This design was run with a modified .lib file in place of the original IHP SG13G2 PDK's. Gate delays, capacitances and power were changed (see the excerpt below), so these are not the results of the original IHP SG13G2. The PDK's .lef, .gds and wire RC files are unchanged.

`src/rtl/instruction_buffer.sv`:
```
// Byte-to-word instruction assembler with a small FIFO and an issue stage.
// Define RUN_EXPAND_EN to hold RUN words for RUN_CYCLES cycles. Otherwise every opcode issues for one cycle.
module instruction_buffer #(
    parameter int FIFO_DEPTH = 4,
    parameter int RUN_CYCLES = 8
) (
    input  logic        clk,
    input  logic        rst_n,
    input  logic [7:0]  byte_in,
    input  logic        byte_valid,
    output logic        byte_ready,
    input  logic        flush,
    output logic [15:0] instruction,
    output logic        busy,
    output logic [3:0]  fifo_count
);
    localparam int         PTR_W     = (FIFO_DEPTH > 1) ? $clog2(FIFO_DEPTH) : 1;
    localparam logic [3:0] DEPTH_CNT = 4'(FIFO_DEPTH);

    logic [15:0]      fifo_mem [FIFO_DEPTH];
    logic [PTR_W-1:0] wr_ptr_reg;
    logic [PTR_W-1:0] rd_ptr_reg;
    logic [3:0]       count_reg;
    logic             phase_reg;
    logic [7:0]       high_byte_reg;
    logic [15:0]      instr_reg;
    logic             accept;
    logic             push;
    logic             pop;
    logic [15:0]      head_word;

    // Ready depends only on registered count, so a pop on this edge cannot raise it.
    assign byte_ready = (count_reg < DEPTH_CNT);
    assign accept     = byte_valid & byte_ready & ~flush;
    assign push       = accept & phase_reg;
    assign head_word  = fifo_mem[rd_ptr_reg];

    assign instruction = instr_reg;
    assign fifo_count  = count_reg;

    // Storage is deliberately left unreset; only pointers and count are cleared.
    always_ff @(posedge clk) begin
        if (push) begin
            fifo_mem[wr_ptr_reg] <= {high_byte_reg, byte_in};
        end
    end

    always_ff @(posedge clk or negedge rst_n) begin
        if (!rst_n) begin
            wr_ptr_reg    <= '0;
            rd_ptr_reg    <= '0;
            count_reg     <= 4'd0;
            phase_reg     <= 1'b0;
            high_byte_reg <= 8'h00;
        end else if (flush) begin
            wr_ptr_reg    <= '0;
            rd_ptr_reg    <= '0;
            count_reg     <= 4'd0;
            phase_reg     <= 1'b0;
            high_byte_reg <= 8'h00;
        end else begin
            if (accept) begin
                phase_reg <= ~phase_reg;
                if (!phase_reg) begin
                    high_byte_reg <= byte_in;
                end
            end
            // Power-of-two depth: pointer overflow is the modulo wrap.
            if (push) begin
                wr_ptr_reg <= wr_ptr_reg + 1'b1;
            end
            if (pop) begin
                rd_ptr_reg <= rd_ptr_reg + 1'b1;
            end
            count_reg <= count_reg + {3'b000, push} - {3'b000, pop};
        end
    end

`ifdef RUN_EXPAND_EN
    typedef enum logic {
        IDLE,
        REPEAT
    } state_t;

    localparam logic [1:0] OP_RUN   = 2'b01;
    localparam logic [2:0] RUN_LAST = 3'(RUN_CYCLES - 1);

    state_t     state_reg;
    logic [2:0] counter_reg;
    logic       issue_free;

    // The final REPEAT cycle behaves like IDLE so the next word follows with no NOP gap.
    assign issue_free = (state_reg == IDLE) || (counter_reg == 3'd0);
    assign pop        = issue_free && (count_reg != 4'd0);

    always_ff @(posedge clk or negedge rst_n) begin
        if (!rst_n) begin
            state_reg   <= IDLE;
            counter_reg <= 3'd0;
            instr_reg   <= 16'h0000;
        end else if (flush) begin
            state_reg   <= IDLE;
            counter_reg <= 3'd0;
            instr_reg   <= 16'h0000;
        end else if (issue_free) begin
            if (pop) begin
                instr_reg <= head_word;
                if (head_word[15:14] == OP_RUN) begin
                    state_reg   <= REPEAT;
                    counter_reg <= RUN_LAST;
                end else begin
                    state_reg   <= IDLE;
                    counter_reg <= 3'd0;
                end
            end else begin
                state_reg   <= IDLE;
                counter_reg <= 3'd0;
                instr_reg   <= 16'h0000;
            end
        end else begin
            counter_reg <= counter_reg - 3'd1;
        end
    end

    assign busy = phase_reg | (count_reg != 4'd0) | (state_reg == REPEAT);
`else
    assign pop = (count_reg != 4'd0);

    always_ff @(posedge clk or negedge rst_n) begin
        if (!rst_n) begin
            instr_reg <= 16'h0000;
        end else if (flush) begin
            instr_reg <= 16'h0000;
        end else if (pop) begin
            instr_reg <= head_word;
        end else begin
            instr_reg <= 16'h0000;
        end
    end

    assign busy = phase_reg | (count_reg != 4'd0);
`endif

endmodule

```
`config.mk`:
```
export PLATFORM = ihp-sg13g2
export DESIGN_NAME = instruction_buffer
export DESIGN_NICKNAME = d
export VERILOG_FILES = /design/src/rtl/instruction_buffer.sv
export SDC_FILE = /design/constraint.sdc
export NUM_CORES = 1
export LEC_CHECK = 0
export ABC_AREA = 1
export BUFFER_PORTS_ARGS = -buffer_cell sg13g2_buf_1
export CAP_MARGIN = 5
export CORE_ASPECT_RATIO = 0.5
export CORE_MARGIN = 20
export CORE_UTILIZATION = 30
export CTS_CLUSTER_DIAMETER = 120
export CTS_CLUSTER_SIZE = 8
export DETAILED_ROUTE_END_ITERATION = 12
export HOLD_SLACK_MARGIN = 0.08
export LIB_FILES = /design/modified/sg13g2_stdcell_typ_1p20V_25C.lib
export PLACE_DENSITY_LB_ADDON = 0.12
export SLEW_MARGIN = 25
export SYNTH_ARGS = -nofsm -noshare
export SYNTH_HDL_FRONTEND = slang
export SYNTH_SLANG_ARGS = --single-unit
```
`constraint.sdc`:
```
create_clock -name clk -period 1.25 [get_ports clk]
set_clock_uncertainty 0.15 [all_clocks]
set_input_delay 0.25 -clock clk [delete_from_list [all_inputs] [get_ports clk]]
set_output_delay 0.25 -clock clk [all_outputs]
set_load 0.05 [all_outputs]
```
`ihp-sg13g2_excerpts/config.mk`:
```
# From ihp-sg13g2/config.mk (excerpt)
# A value set with ?= is a default, which the design's own settings replace.
export DONT_USE_CELLS += \
sg13g2_lgcp_1 \
sg13g2_sighold \
sg13g2_slgcp_1 \
sg13g2_dfrbp_2
export MIN_ROUTING_LAYER    ?= Metal2
export MAX_ROUTING_LAYER    ?= Metal5
```
`ihp-sg13g2_excerpts/tech.lef`:
```
# From ihp-sg13g2/lef/sg13g2_tech.lef (excerpt)
LAYER Metal1
  TYPE ROUTING ;
  DIRECTION HORIZONTAL ;
  PITCH 0.42 ;
  WIDTH 0.16 ;
END Metal1
LAYER Metal2
  TYPE ROUTING ;
  DIRECTION VERTICAL ;
  PITCH 0.48 ;
  WIDTH 0.20 ;
END Metal2
LAYER Metal3
  TYPE ROUTING ;
  DIRECTION HORIZONTAL ;
  PITCH 0.42 ;
  WIDTH 0.20 ;
END Metal3
LAYER Metal4
  TYPE ROUTING ;
  DIRECTION VERTICAL ;
  PITCH 0.48 ;
  WIDTH 0.20 ;
END Metal4
LAYER Metal5
  TYPE ROUTING ;
  DIRECTION HORIZONTAL ;
  PITCH 0.42 ;
  WIDTH 0.20 ;
END Metal5
# From ihp-sg13g2/lef/sg13g2_stdcell.lef (excerpt)
SITE CoreSite
  CLASS CORE ;
  SIZE 0.48 BY 3.78 ;
END CoreSite
```
`ihp-sg13g2_excerpts/setRC.tcl`:
```
# From ihp-sg13g2/setRC.tcl (excerpt)
# kohm/um and pF/um, for estimates until the routed wires are extracted.
set_layer_rc -layer Metal2 -resistance 2.53519E-03 -capacitance 1.69121E-04
set_layer_rc -layer Metal3 -resistance 1.54329E-03 -capacitance 1.82832E-04
set_layer_rc -layer Metal4 -resistance 6.31424E-04 -capacitance 1.66454E-04
set_layer_rc -layer Metal5 -resistance 6.84051E-04 -capacitance 8.57431E-05
set_wire_rc -signal -resistance 2.07259E-03 -capacitance 1.73072E-04
set_wire_rc -clock -resistance 2.48603E-03 -capacitance 1.44812E-04
```
`ihp-sg13g2_excerpts/modified/cells.lib`:
```
/* modified .lib (not the original values) */
/* Excerpt of the modified library that the flow read. Cells: for some kinds of gate, the type with
   the most total area after synthesis. Some cells of the worst setup path after synthesis are
   included. Some of that path's arcs have their delay table, with only the index points near the
   path's slews and loads. Where several tables fit an arc's edges, the slowest sets its delay;
   tables that set no delay on this path are left out. Further tables are examples, with their first
   few index points only. Everything else is left out. */
/* /design/modified/sg13g2_stdcell_typ_1p20V_25C.lib (modified) */
library (sg13g2_stdcell_typ_1p20V_25C) {
  delay_model : table_lookup;
  capacitive_load_unit (1,pf);
  leakage_power_unit : "1pW";
  time_unit : "1ns";
  voltage_unit : "1V";
  input_threshold_pct_fall : 50;
  input_threshold_pct_rise : 50;
  nom_voltage : 1.2;
  output_threshold_pct_fall : 50;
  output_threshold_pct_rise : 50;
  slew_lower_threshold_pct_fall : 20;
  slew_lower_threshold_pct_rise : 20;
  slew_upper_threshold_pct_fall : 80;
  slew_upper_threshold_pct_rise : 80;
  power_lut_template (POWER_7x7ds1) {
    variable_1 : input_transition_time;
    variable_2 : total_output_net_capacitance;
  }
  lu_table_template (TIMING_DELAY_7x7ds1) {
    variable_1 : input_net_transition;
    variable_2 : total_output_net_capacitance;
  }
  power_lut_template (passive_POWER_7x1ds1) {
    variable_1 : input_transition_time;
  }
  cell (sg13g2_a21oi_1) {
    area : 9.072;
    cell_leakage_power : 66.3967;
    pin (Y) {
      direction : "output";
      function : "!((A1*A2)+B1)";
      max_capacitance : 0.3;
      timing () {
        related_pin : "A1";
        timing_sense : negative_unate;
        timing_type : combinational;
        cell_rise (TIMING_DELAY_7x7ds1) {
          index_1 ("0.0186, 0.0966");
          index_2 ("0.001, 0.0234, 0.039");
          values ( \
            "0.0408119, 0.155472, 0.2338", \
            "0.0632036, 0.183711, 0.262409" \
          );
        }
      }
    }
    pin (A1) {
      direction : "input";
      capacitance : 0.00331531;
      rise_capacitance : 0.00328451;
      fall_capacitance : 0.00334611;
    }
    pin (A2) {
      direction : "input";
      capacitance : 0.00335444;
      rise_capacitance : 0.0034054;
      fall_capacitance : 0.00330348;
    }
    pin (B1) {
      direction : "input";
      capacitance : 0.00316612;
      rise_capacitance : 0.00324368;
      fall_capacitance : 0.00308857;
    }
  }
  cell (sg13g2_buf_16) {
    area : 45.36;
    cell_leakage_power : 858.942;
    pin (X) {
      direction : "output";
      function : "A";
      max_capacitance : 4.8;
    }
    pin (A) {
      direction : "input";
      capacitance : 0.0160269;
      rise_capacitance : 0.0162957;
      fall_capacitance : 0.0157582;
    }
  }
  cell (sg13g2_buf_4) {
    area : 14.5152;
    pin (X) {
      direction : "output";
      function : "A";
      max_capacitance : 1.2;
      timing () {
        related_pin : "A";
        timing_sense : positive_unate;
        timing_type : combinational;
        cell_fall (TIMING_DELAY_7x7ds1) {
          index_1 ("0.0186, 0.0966");
          index_2 ("0.001, 0.0936");
          values ( \
            "0.0680646, 0.138044", \
            "0.108831, 0.17991" \
          );
        }
      }
    }
    pin (A) {
      direction : "input";
      capacitance : 0.00348002;
      rise_capacitance : 0.00362765;
      fall_capacitance : 0.0033324;
    }
  }
  cell (sg13g2_dfrbpq_1) {
    area : 48.9888;
    cell_leakage_power : 377.782;
    pin (Q) {
      direction : "output";
      function : "IQ";
      max_capacitance : 0.3;
      timing () {
        related_pin : "CLK";
        timing_sense : non_unate;
        timing_type : rising_edge;
        cell_fall (TIMING_DELAY_7x7ds1) {
          index_1 ("0.0186, 0.0966");
          index_2 ("0.039, 0.0648, 0.108, 0.18");
          values ( \
            "0.173049, 0.21361, 0.281482, 0.394372", \
            "0.199938, 0.240478, 0.308242, 0.42146" \
          );
        }
      }
    }
    pin (CLK) {
      direction : "input";
      capacitance : 0.00285277;
      rise_capacitance : 0.00305843;
      fall_capacitance : 0.00261283;
      internal_power () {
        rise_power (passive_POWER_7x1ds1) {
          index_1 ("0.0186, 0.0966, 0.174");
          values ( \
            "0.0111573, 0.0107671, 0.0107938" \
          );
        }
      }
    }
    pin (D) {
      direction : "input";
      capacitance : 0.00146221;
      rise_capacitance : 0.00145182;
      fall_capacitance : 0.00147261;
    }
    pin (RESET_B) {
      direction : "input";
      capacitance : 0.00523926;
      rise_capacitance : 0.00524949;
      fall_capacitance : 0.00523073;
    }
    ff (IQ,IQN) {
      clear : "RESET_B'";
      clocked_on : "CLK";
      next_state : "D";
    }
  }
  cell (sg13g2_inv_1) {
    area : 5.4432;
    cell_leakage_power : 43.4722;
    pin (Y) {
      direction : "output";
      function : "!(A)";
      max_capacitance : 0.3;
    }
    pin (A) {
      direction : "input";
      capacitance : 0.00243733;
      rise_capacitance : 0.00248132;
      fall_capacitance : 0.00239335;
    }
  }
  cell (sg13g2_inv_4) {
    area : 10.8864;
    pin (Y) {
      direction : "output";
      function : "!(A)";
      max_capacitance : 1.2;
      timing () {
        related_pin : "A";
        timing_sense : negative_unate;
        timing_type : combinational;
        cell_rise (TIMING_DELAY_7x7ds1) {
          index_1 ("0.174, 0.3294, 0.6408");
          index_2 ("0.001, 0.0936");
          values ( \
            "0.0402492, 0.16996", \
            "0.0487118, 0.224925", \
            "0.0580438, 0.304394" \
          );
        }
      }
    }
    pin (A) {
      direction : "input";
      capacitance : 0.00953793;
      rise_capacitance : 0.00970896;
      fall_capacitance : 0.00936683;
    }
  }
  cell (sg13g2_nand2_1) {
    area : 7.2576;
    cell_leakage_power : 46.31;
    pin (Y) {
      direction : "output";
      function : "!(A*B)";
      max_capacitance : 0.3;
      internal_power () {
        related_pin : "B";
        rise_power (POWER_7x7ds1) {
          index_1 ("0.0186, 0.0966, 0.174");
          index_2 ("0.001, 0.0234");
          values ( \
            "0.00260868, 0.00280599", \
            "0.00240467, 0.00262394", \
            "0.00256025, 0.00254147" \
          );
        }
      }
    }
    pin (A) {
      direction : "input";
      capacitance : 0.00294365;
      rise_capacitance : 0.00298619;
      fall_capacitance : 0.0029011;
    }
    pin (B) {
      direction : "input";
      capacitance : 0.00303768;
      rise_capacitance : 0.00315795;
      fall_capacitance : 0.0029174;
    }
  }
  cell (sg13g2_nand3_1) {
    area : 9.072;
    pin (Y) {
      direction : "output";
      function : "!(A*B*C)";
      max_capacitance : 0.3;
      timing () {
        related_pin : "B";
        timing_sense : negative_unate;
        timing_type : combinational;
        cell_fall (TIMING_DELAY_7x7ds1) {
          index_1 ("0.174, 0.3294, 0.6408");
          index_2 ("0.001, 0.0234, 0.039");
          values ( \
            "0.0945082, 0.249519, 0.342719", \
            "0.117151, 0.302356, 0.402793", \
            "0.148527, 0.387775, 0.504313" \
          );
        }
      }
    }
    pin (A) {
      direction : "input";
      capacitance : 0.00293737;
      rise_capacitance : 0.00297405;
      fall_capacitance : 0.00290068;
    }
    pin (B) {
      direction : "input";
      capacitance : 0.00306968;
      rise_capacitance : 0.00317721;
      fall_capacitance : 0.00296215;
    }
    pin (C) {
      direction : "input";
      capacitance : 0.00303875;
      rise_capacitance : 0.00316226;
      fall_capacitance : 0.00291525;
    }
  }
  cell (sg13g2_nor2_1) {
    area : 7.2576;
    cell_leakage_power : 32.3402;
    pin (Y) {
      direction : "output";
      function : "!(A+B)";
      max_capacitance : 0.3;
    }
    pin (A) {
      direction : "input";
      capacitance : 0.00288865;
      rise_capacitance : 0.00286157;
      fall_capacitance : 0.00291572;
    }
    pin (B) {
      direction : "input";
      capacitance : 0.00277311;
      rise_capacitance : 0.00284313;
      fall_capacitance : 0.00270307;
    }
  }
  cell (sg13g2_nor2_2) {
    area : 10.8864;
    pin (Y) {
      direction : "output";
      function : "!(A+B)";
      max_capacitance : 0.3;
      timing () {
        related_pin : "A";
        timing_sense : negative_unate;
        timing_type : combinational;
        cell_rise (TIMING_DELAY_7x7ds1) {
          index_1 ("0.0186, 0.0966, 0.174");
          index_2 ("0.039, 0.0648");
          values ( \
            "0.20309, 0.303163", \
            "0.245288, 0.345928", \
            "0.280831, 0.383473" \
          );
        }
      }
    }
    pin (A) {
      direction : "input";
      capacitance : 0.00551315;
      rise_capacitance : 0.00546972;
      fall_capacitance : 0.00555659;
    }
    pin (B) {
      direction : "input";
      capacitance : 0.0053241;
      rise_capacitance : 0.00546356;
      fall_capacitance : 0.00518463;
    }
  }
  cell (sg13g2_o21ai_1) {
    area : 9.072;
    cell_leakage_power : 60.7872;
    pin (Y) {
      direction : "output";
      function : "!((A1+A2)*B1)";
      max_capacitance : 0.3;
      timing () {
        related_pin : "B1";
        timing_sense : negative_unate;
        timing_type : combinational;
        when : "(!A1 * A2)";
        cell_fall (TIMING_DELAY_7x7ds1) {
          index_1 ("0.0186, 0.0966, 0.174");
          index_2 ("0.001, 0.0234, 0.039");
          values ( \
            "0.0345017, 0.141726, 0.214344", \
            "0.0579901, 0.186343, 0.260054", \
            "0.0704628, 0.224484, 0.303195" \
          );
        }
      }
      internal_power () {
        related_pin : "B1";
        rise_power (POWER_7x7ds1) {
          index_1 ("0.0186, 0.0966");
          index_2 ("0.001, 0.0234");
          values ( \
            "0.00243386, 0.00317192", \
            "0.00221345, 0.00283272" \
          );
        }
      }
    }
    pin (A1) {
      direction : "input";
      capacitance : 0.003911;
      rise_capacitance : 0.00401845;
      fall_capacitance : 0.00380355;
    }
    pin (A2) {
      direction : "input";
      capacitance : 0.0038751;
      rise_capacitance : 0.00409195;
      fall_capacitance : 0.00365825;
    }
    pin (B1) {
      direction : "input";
      capacitance : 0.00372317;
      rise_capacitance : 0.00382756;
      fall_capacitance : 0.00361878;
    }
  }
  cell (sg13g2_tiehi) {
    area : 7.2576;
    cell_leakage_power : 20.3231;
    pin (L_HI) {
      direction : "output";
      function : "1";
    }
  }
  cell (sg13g2_xnor2_1) {
    area : 14.5152;
    cell_leakage_power : 95.4358;
    pin (Y) {
      direction : "output";
      function : "!(A^B)";
      max_capacitance : 0.3;
      timing () {
        related_pin : "A";
        timing_sense : non_unate;
        timing_type : combinational;
        cell_rise (TIMING_DELAY_7x7ds1) {
          index_1 ("0.0186, 0.0966, 0.174");
          index_2 ("0.001, 0.0234");
          values ( \
            "0.0636434, 0.218106", \
            "0.0958672, 0.255742", \
            "0.115885, 0.288249" \
          );
        }
      }
    }
    pin (A) {
      direction : "input";
      capacitance : 0.0059591;
      rise_capacitance : 0.00599428;
      fall_capacitance : 0.00592392;
    }
    pin (B) {
      direction : "input";
      capacitance : 0.00539361;
      rise_capacitance : 0.00541619;
      fall_capacitance : 0.00537103;
    }
  }
}
```
Results with the modified .lib:
## Yosys cells after proc, flatten, opt, wreduce, memory -nomap -nowiden

Memory sizes are Yosys's and may differ from the RTL's.
Index checks and enable logic that the tools add are counted.

| storage, ports and cells | value |
|---|---|
| memory bits (writable) | 64 |
| memories kept | 1 |
| input bits | 12 |
| output and inout bits | 22 |
| bits in registers | 33 |
| word-level logic and storage cells | 38 |

| cells by class | value |
|---|---|
| mux-type cells | 14 |
| reductions and logical operators | 5 |
| $lt $le $gt $ge | 1 |
| add/subtract/negate cells | 4 |
| equal/unequal tests | 1 |
| bitwise gates (word level) | 6 |

Memories:

| memory | words | bits a word | rd ports | clocked after memory_dff | wr ports | RTL line | RTL |
|---|---|---|---|---|---|---|---|
| fifo_mem | 4 | 16 | 1 | 0 | 1 | 20 | `logic [15:0] fifo_mem [FIFO_DEPTH];` |

Operator list:

| operator | count |
|---|---|
| 16-bit two-way mux | 2 |
| 8-bit two-way mux | 3 |
| 2-bit two-way mux | 4 |
| 2-bit nonzero test | 3 |
| 2-bit by 1-bit adder with 2-bit output, second input constant | 2 |
| 4-bit by 1-bit adder with 4-bit output | 1 |
| 4-bit by 3-bit less-than comparator with 1-bit output, second input constant | 1 |
| 1-bit two-way mux | 4 |
| 4-bit two-way mux | 1 |
| 4-bit nonzero test | 1 |
| 4-bit by 1-bit subtractor with 4-bit output | 1 |
| 1-bit bitwise AND | 3 |
| 2-bit != test, second input constant | 1 |
| 1-bit NOT | 2 |
| 2-bit AND reduction | 1 |
| 1-bit bitwise OR | 1 |

## Depth between registers and ports, before layout

| logic depth | value |
|---|---|
| depth in word-level cells | 7 |
| gate-level depth with buffers | 10 |
| mapped depth without buffers | 9 |

## Worst setup path after synthesis

Ideal clock, no wire load.

| path | value |
|---|---|
| path kind | register -> register |
| start point | register count_reg[2], in the netlist fifo_count[2] |
| end point | memory fifo_mem[2][2] |
| arrival time | 1.238 ns |
| stages on the path, launching flop included | 9 |
| required time | 1.011 ns |
| setup time | 0.089 ns |
| period minus slack after synthesis | 1.477 ns |
| path buffers | 2 |
| setup slack | -0.227 ns |
| path through | dfrbpq_1 -> nor2_2 -> nand3_1 -> inv_4 -> nand3_1 -> buf_4 -> buf_8 -> nand2_1 -> o21ai_1 |

| between the ends | value |
|---|---|
| word-level cells in the longest chain between the ends | 6 |

RTL lines:

| element | RTL line | RTL |
|---|---|---|
| start: declaration | 23 | `logic [3:0] count_reg;` |
| start signal: assignment | 75 | `count_reg <= count_reg + {3'b000, push} - {3'b000, pop};` |
| 4-bit by 3-bit less-than comparator with 1-bit output | 33 | `assign byte_ready = (count_reg < DEPTH_CNT);` |
| named net byte_ready | 11 | `output logic byte_ready,` |
| 1-bit bitwise AND (2 in series) | 34 | `assign accept = byte_valid & byte_ready & ~flush;` |
| 1-bit bitwise AND | 35 | `assign push = accept & phase_reg;` |
| 1-bit two-way mux | 43 | `if (push) begin` |
| 1-bit two-way mux (implied by the code) | 44 | `fifo_mem[wr_ptr_reg] <= {high_byte_reg, byte_in};` |
| end: declaration | 20 |  |

The timed path passes the listed nets, and every way through them passes these cells.

## Worst setup path in the final report

| path | value |
|---|---|
| start point | register count_reg[2], in the netlist fifo_count[2] |
| end point | output busy |

| between the ends | value |
|---|---|
| word-level cells in the longest chain between the ends | 2 |

RTL lines:

| element | RTL line | RTL |
|---|---|---|
| 4-bit nonzero test | 141 | `assign busy = phase_reg \| (count_reg != 4'd0);` |
| 1-bit bitwise OR | 141 |  |
| end: declaration | 14 | `output logic busy,` |

No other way between the ends.

## Use of the excerpt's cells after synthesis

Instances and area:

| library cell | count | total area (um^2) |
|---|---|---|
| dfrbpq_1 | 97 | 4751.9 |
| o21ai_1 | 93 | 843.7 |
| nand2_1 | 85 | 616.9 |
| a21oi_1 | 41 | 372.0 |
| inv_1 | 46 | 250.4 |
| nand3_1 | 27 | 244.9 |
| buf_16 | 4 | 181.4 |
| buf_4 | 6 | 87.1 |
| nor2_1 | 4 | 29.0 |
| inv_4 | 2 | 21.8 |
| xnor2_1 | 1 | 14.5 |
| nor2_2 | 1 | 10.9 |
| tiehi | 1 | 7.3 |
| other types (5) | 51 | 538.9 |
| all cells | 459 | 7970.7 |

## Cell delays on the worst setup path before layout

Ideal clock, no wire load.

| launch | value |
|---|---|
| path kind | register -> register |
| clock arrival at the launching flip-flop | 0.0000 ns |

Arcs:

| library cell | timing arc | edge in and out | slew at the input (ns) | load capacitance (pF) | cell delay (ns) |
|---|---|---|---|---|---|
| dfrbpq_1 | CLK to Q | rise to fall | 0.0000 | 0.0716 | 0.2178 |
| nor2_2 | A to Y | fall to rise | 0.1578 | 0.0562 | 0.3414 |
| nand3_1 | B to Y | rise to fall | 0.3372 | 0.0152 | 0.2360 |
| inv_4 | A to Y | fall to rise | 0.1797 | 0.0248 | 0.0743 |
| nand3_1 | A to Y | rise to fall | 0.0618 | 0.0033 | 0.0714 |
| buf_4 | A to X | fall to fall | 0.0585 | 0.0481 | 0.1248 |
| buf_8 | A to X | fall to fall | 0.0562 | 0.0290 | 0.0991 |
| nand2_1 | A to Y | fall to rise | 0.0301 | 0.0038 | 0.0336 |
| o21ai_1 | B1 to Y | rise to fall | 0.0284 | 0.0015 | 0.0398 |

| end of the path | value |
|---|---|
| arrival time | 1.2382 ns |
| required time | 1.0108 ns |
| setup slack | -0.2273 ns |

Results with the modified .lib:
==> results by group <==
Worst setup path
  – Worst path required time: 0.85 ns
  – Crit Path Max Fanout: 3
  – Setup crit end kind: primary output
  – Cell family with most CP delay: simple AND/OR/NAND/NOR gates
  – Max stage delay on crit path: 0.14 ns
  – Kind of critical path: flip-flop to primary output
  – CP max-delay cell: dfrbpq_2
  – Crit-path cells: nor2_2, nand3_1, inv_2, nand2_2, buf_8
  – Worst endpoint data arrival time: 0.91 ns
  – Crit path buffers/inverters: 2
  – CP startpoint kind: flip-flop

Power and ir drop
  – Leak: 0.385 µW
  – Peak supply drop: around 20 mV
  – Pwr Density: 1160 nW/µm²
  – Pwr Total: 11,900 µW

Logic synthesis
  – Instance count of the mapped netlist: 459
  – Ys Warns: 1
  – FF+latch count, synth: 97
  – Synth area leaders: dfrbpq_1 (60%), o21ai_1 (11%), nand2_1 (7.7%)
  – Sequential share of the synthesized area: 59.6%
  – Synth cell types: 18
  – Area share of the largest cell type after synthesis: 59.6%
  – Post-synth top area cell: dfrbpq_1
  – Netlist Area Pre-Place: 7970 µm²
  – Mean Syn Cell Area: 17.4 µm²

Drt
  – Metal2 WL: 7770 µm
  – DRT Pass-1 Iters: 4
  – Post-route ant nets: 0
  – WL/cell: 23.8 µm
  – Routed WL: 15,500 µm
  – Via density: 5.31
  – Metal3 WL: 7480 µm
  – Vias after detailed routing: 3,456
  – First DRT Iteration DRCs: 154
  – Metal4 wire len: roughly 260 µm
  – Drt drc: 0

Timing
  – Slew HR: 85.8%
  – Fin crit share: 105%
  – Final setup viols: 4
  – Max Clk Rate: 765 MHz
  – Crit path time final: 1.31 ns
  – Max-fanout violation count: 1
  – RSZ-0062 raised after global routing: true
  – Slew Limit Fails: 0
  – Fin worst setup slack: -0.0579 ns
  – Worst Tran Pin Value: 0.355 ns
  – Final Hold Vio Count: 0
  – Setup TNS: -0.0959 ns

Placed design
  – DPL Wire Length: 11,200 µm
  – Pre-CTS setup slack: -0.103 ns
  – IO buf count: 33
  – Placed insts: 595
  – Placer Congestion: 0.457

GRT
  – Largest net degree at the start of global routing: 17
  – GRT overflow: 0
  – Vias in the first global route: 3,728
  – Antenna violations before repair: 0
  – Global-route wire length before repair: 24,500 µm
  – Total Routing Usage GR: 5.15%

Layout
  – Share of layout cells above drive strength 1: 14.9%
  – Layout Nets: 650
  – Largest register FFs: 64
  – Multi-input logic area: 2480 µm²
  – Synthesis-to-layout area growth: 29.3%
  – Filler cells: around 1,600
  – Non-Filler Instances: between 600 and 700
  – FF+latch area: 4760 µm²
  – Ant. Diodes: 0

Status
  – Status: finished with violations
  – Failing checks: max-fanout violations, negative setup slack

Hold path
  – Hold Path Class: flip-flop to flip-flop

Floorplan
  – Ports: 34
  – Core footprint: 25,200 µm²
  – # rows: 29
  – Die Span X: 271 µm
  – Die area: about 42,000 µm²
  – Tapcell count: 0
  – Initial Utilization: 31.6%
  – Die height: 155 µm

CTS
  – CTS root buf: buf_8
  – CTS buffer count: 17
  – TritonCTS clock tree: done
  – # clock sinks: 97
  – Worst-path clk slew: approximately 0.03 ns
  – Max clock buf depth: 2
  – Worst skew pair latency: 0.32 ns
  – Max H-tree Level: 4

Flow run
  – Max-cap violations: 0
cell usage after synthesis (all sizes together):
cell type,number
a21oi,41
buf,27
dfrbpq,97
inv,48
nand2,86
nand2b,33
nand3,27
nor2,5
o21ai,93
tiehi,1
xnor2,1
worst paths after layout:
path	start	end	slack (ns)	depth (start not counted)
max in group asynchronous	rst_n	instruction[13]$_DFF_PN0_	0.59	2
min	fifo_mem[0][11]$_DFFE_PP_	fifo_mem[0][11]$_DFFE_PP_	0.08	2
max	fifo_count[2]$_DFF_PN0_	busy	-0.06	5
min in group asynchronous	rst_n	instruction[2]$_DFF_PN0_	0.21	1
min reg2reg	fifo_mem[0][11]$_DFFE_PP_	fifo_mem[0][11]$_DFFE_PP_	0.08	2
max reg2reg	fifo_count[2]$_DFF_PN0_	fifo_count[3]$_DFF_PN0_	-0.03	13
layout make-up:
class | count | area share (%)
clock buffers | 32 | 8.59
flip-flops and latches | 97 | 46.2
repair buffers | 124 | 14.0
multi-input cells | 286 | 24.0
tie cells | 64 | 4.51
inverters | 48 | 2.66
stage by stage:
step	util, %	area [µm²]	hold slack [ns]
6_report	40.9	10300	0.0799
5_1_grt	40.9	10300	0.0915
4_1_cts	40.6	10200	0.0814
3_5_place_dp	36.1	9110	0.0745
3_3_place_gp	36.1	9110	0.0704
2_1_floorplan	-	8450	0.0621
routing by layer:
layer | up-vias | global-route usage (%) | part of all wire (%)
Metal1 | 1887 | - | -
Metal4 | 0 | 0 | 1.7
Metal3 | 37 | 9.19 | 48
Metal2 | 1532 | 11.7 | 50
Metal5 | - | 0 | 0
logic make-up after synthesis:
logic type / count (synthesis) / share of synthesized area [%]
other: 1 / 0.0911
and+or+nand+nor: 151 / 15.2
AOI/OAI and AO/OA: 134 / 15.3
buffers and inverters: 75 / 9.65
DFF: 97 / 59.6
xor gates and xnor gates: 1 / 0.182
worst reg2reg max path, stage delays in order, from the launching register on:
cell	delay [ns]
dfrbpq_2	0.14
nor2_2	0.09
buf_1	0.09
buf_1	0.07
buf_1	0.07
buf_1	0.07
buf_1	0.07
buf_1	0.07
buf_1	0.07
buf_1	0.07
buf_2	0.09
a21oi_2	0.03
a21oi_2	0.07
a21oi_2	0.05
repair_timing:
action / in CTS / in global routing
hold buffers: 6 / 0
endpoints found under the setup margin: 2 / 41
endpoints found under the hold margin: 10 / 0
pin swaps: 2 / 3
gates resized for setup: 5 / 14
setup buffers: 18 / 7
report_power, final:
group	switching (µW)	total (µW)	internal, µW
clock	992	3400	2400
sequential	185	5420	5240
combinational	1800	3080	1280
layout by cell type (no fill, tap or decap), drive strengths merged:
cell type and n:
buf 150, dfrbpq 97, o21ai 93, nand2 86, tiehi 64, inv 48, a21oi 41, nand2b 33
nand3 27, dlygate4sd3 6, nor2 5, xnor2 1
Note: power is estimated with default switching activity, not from simulation.
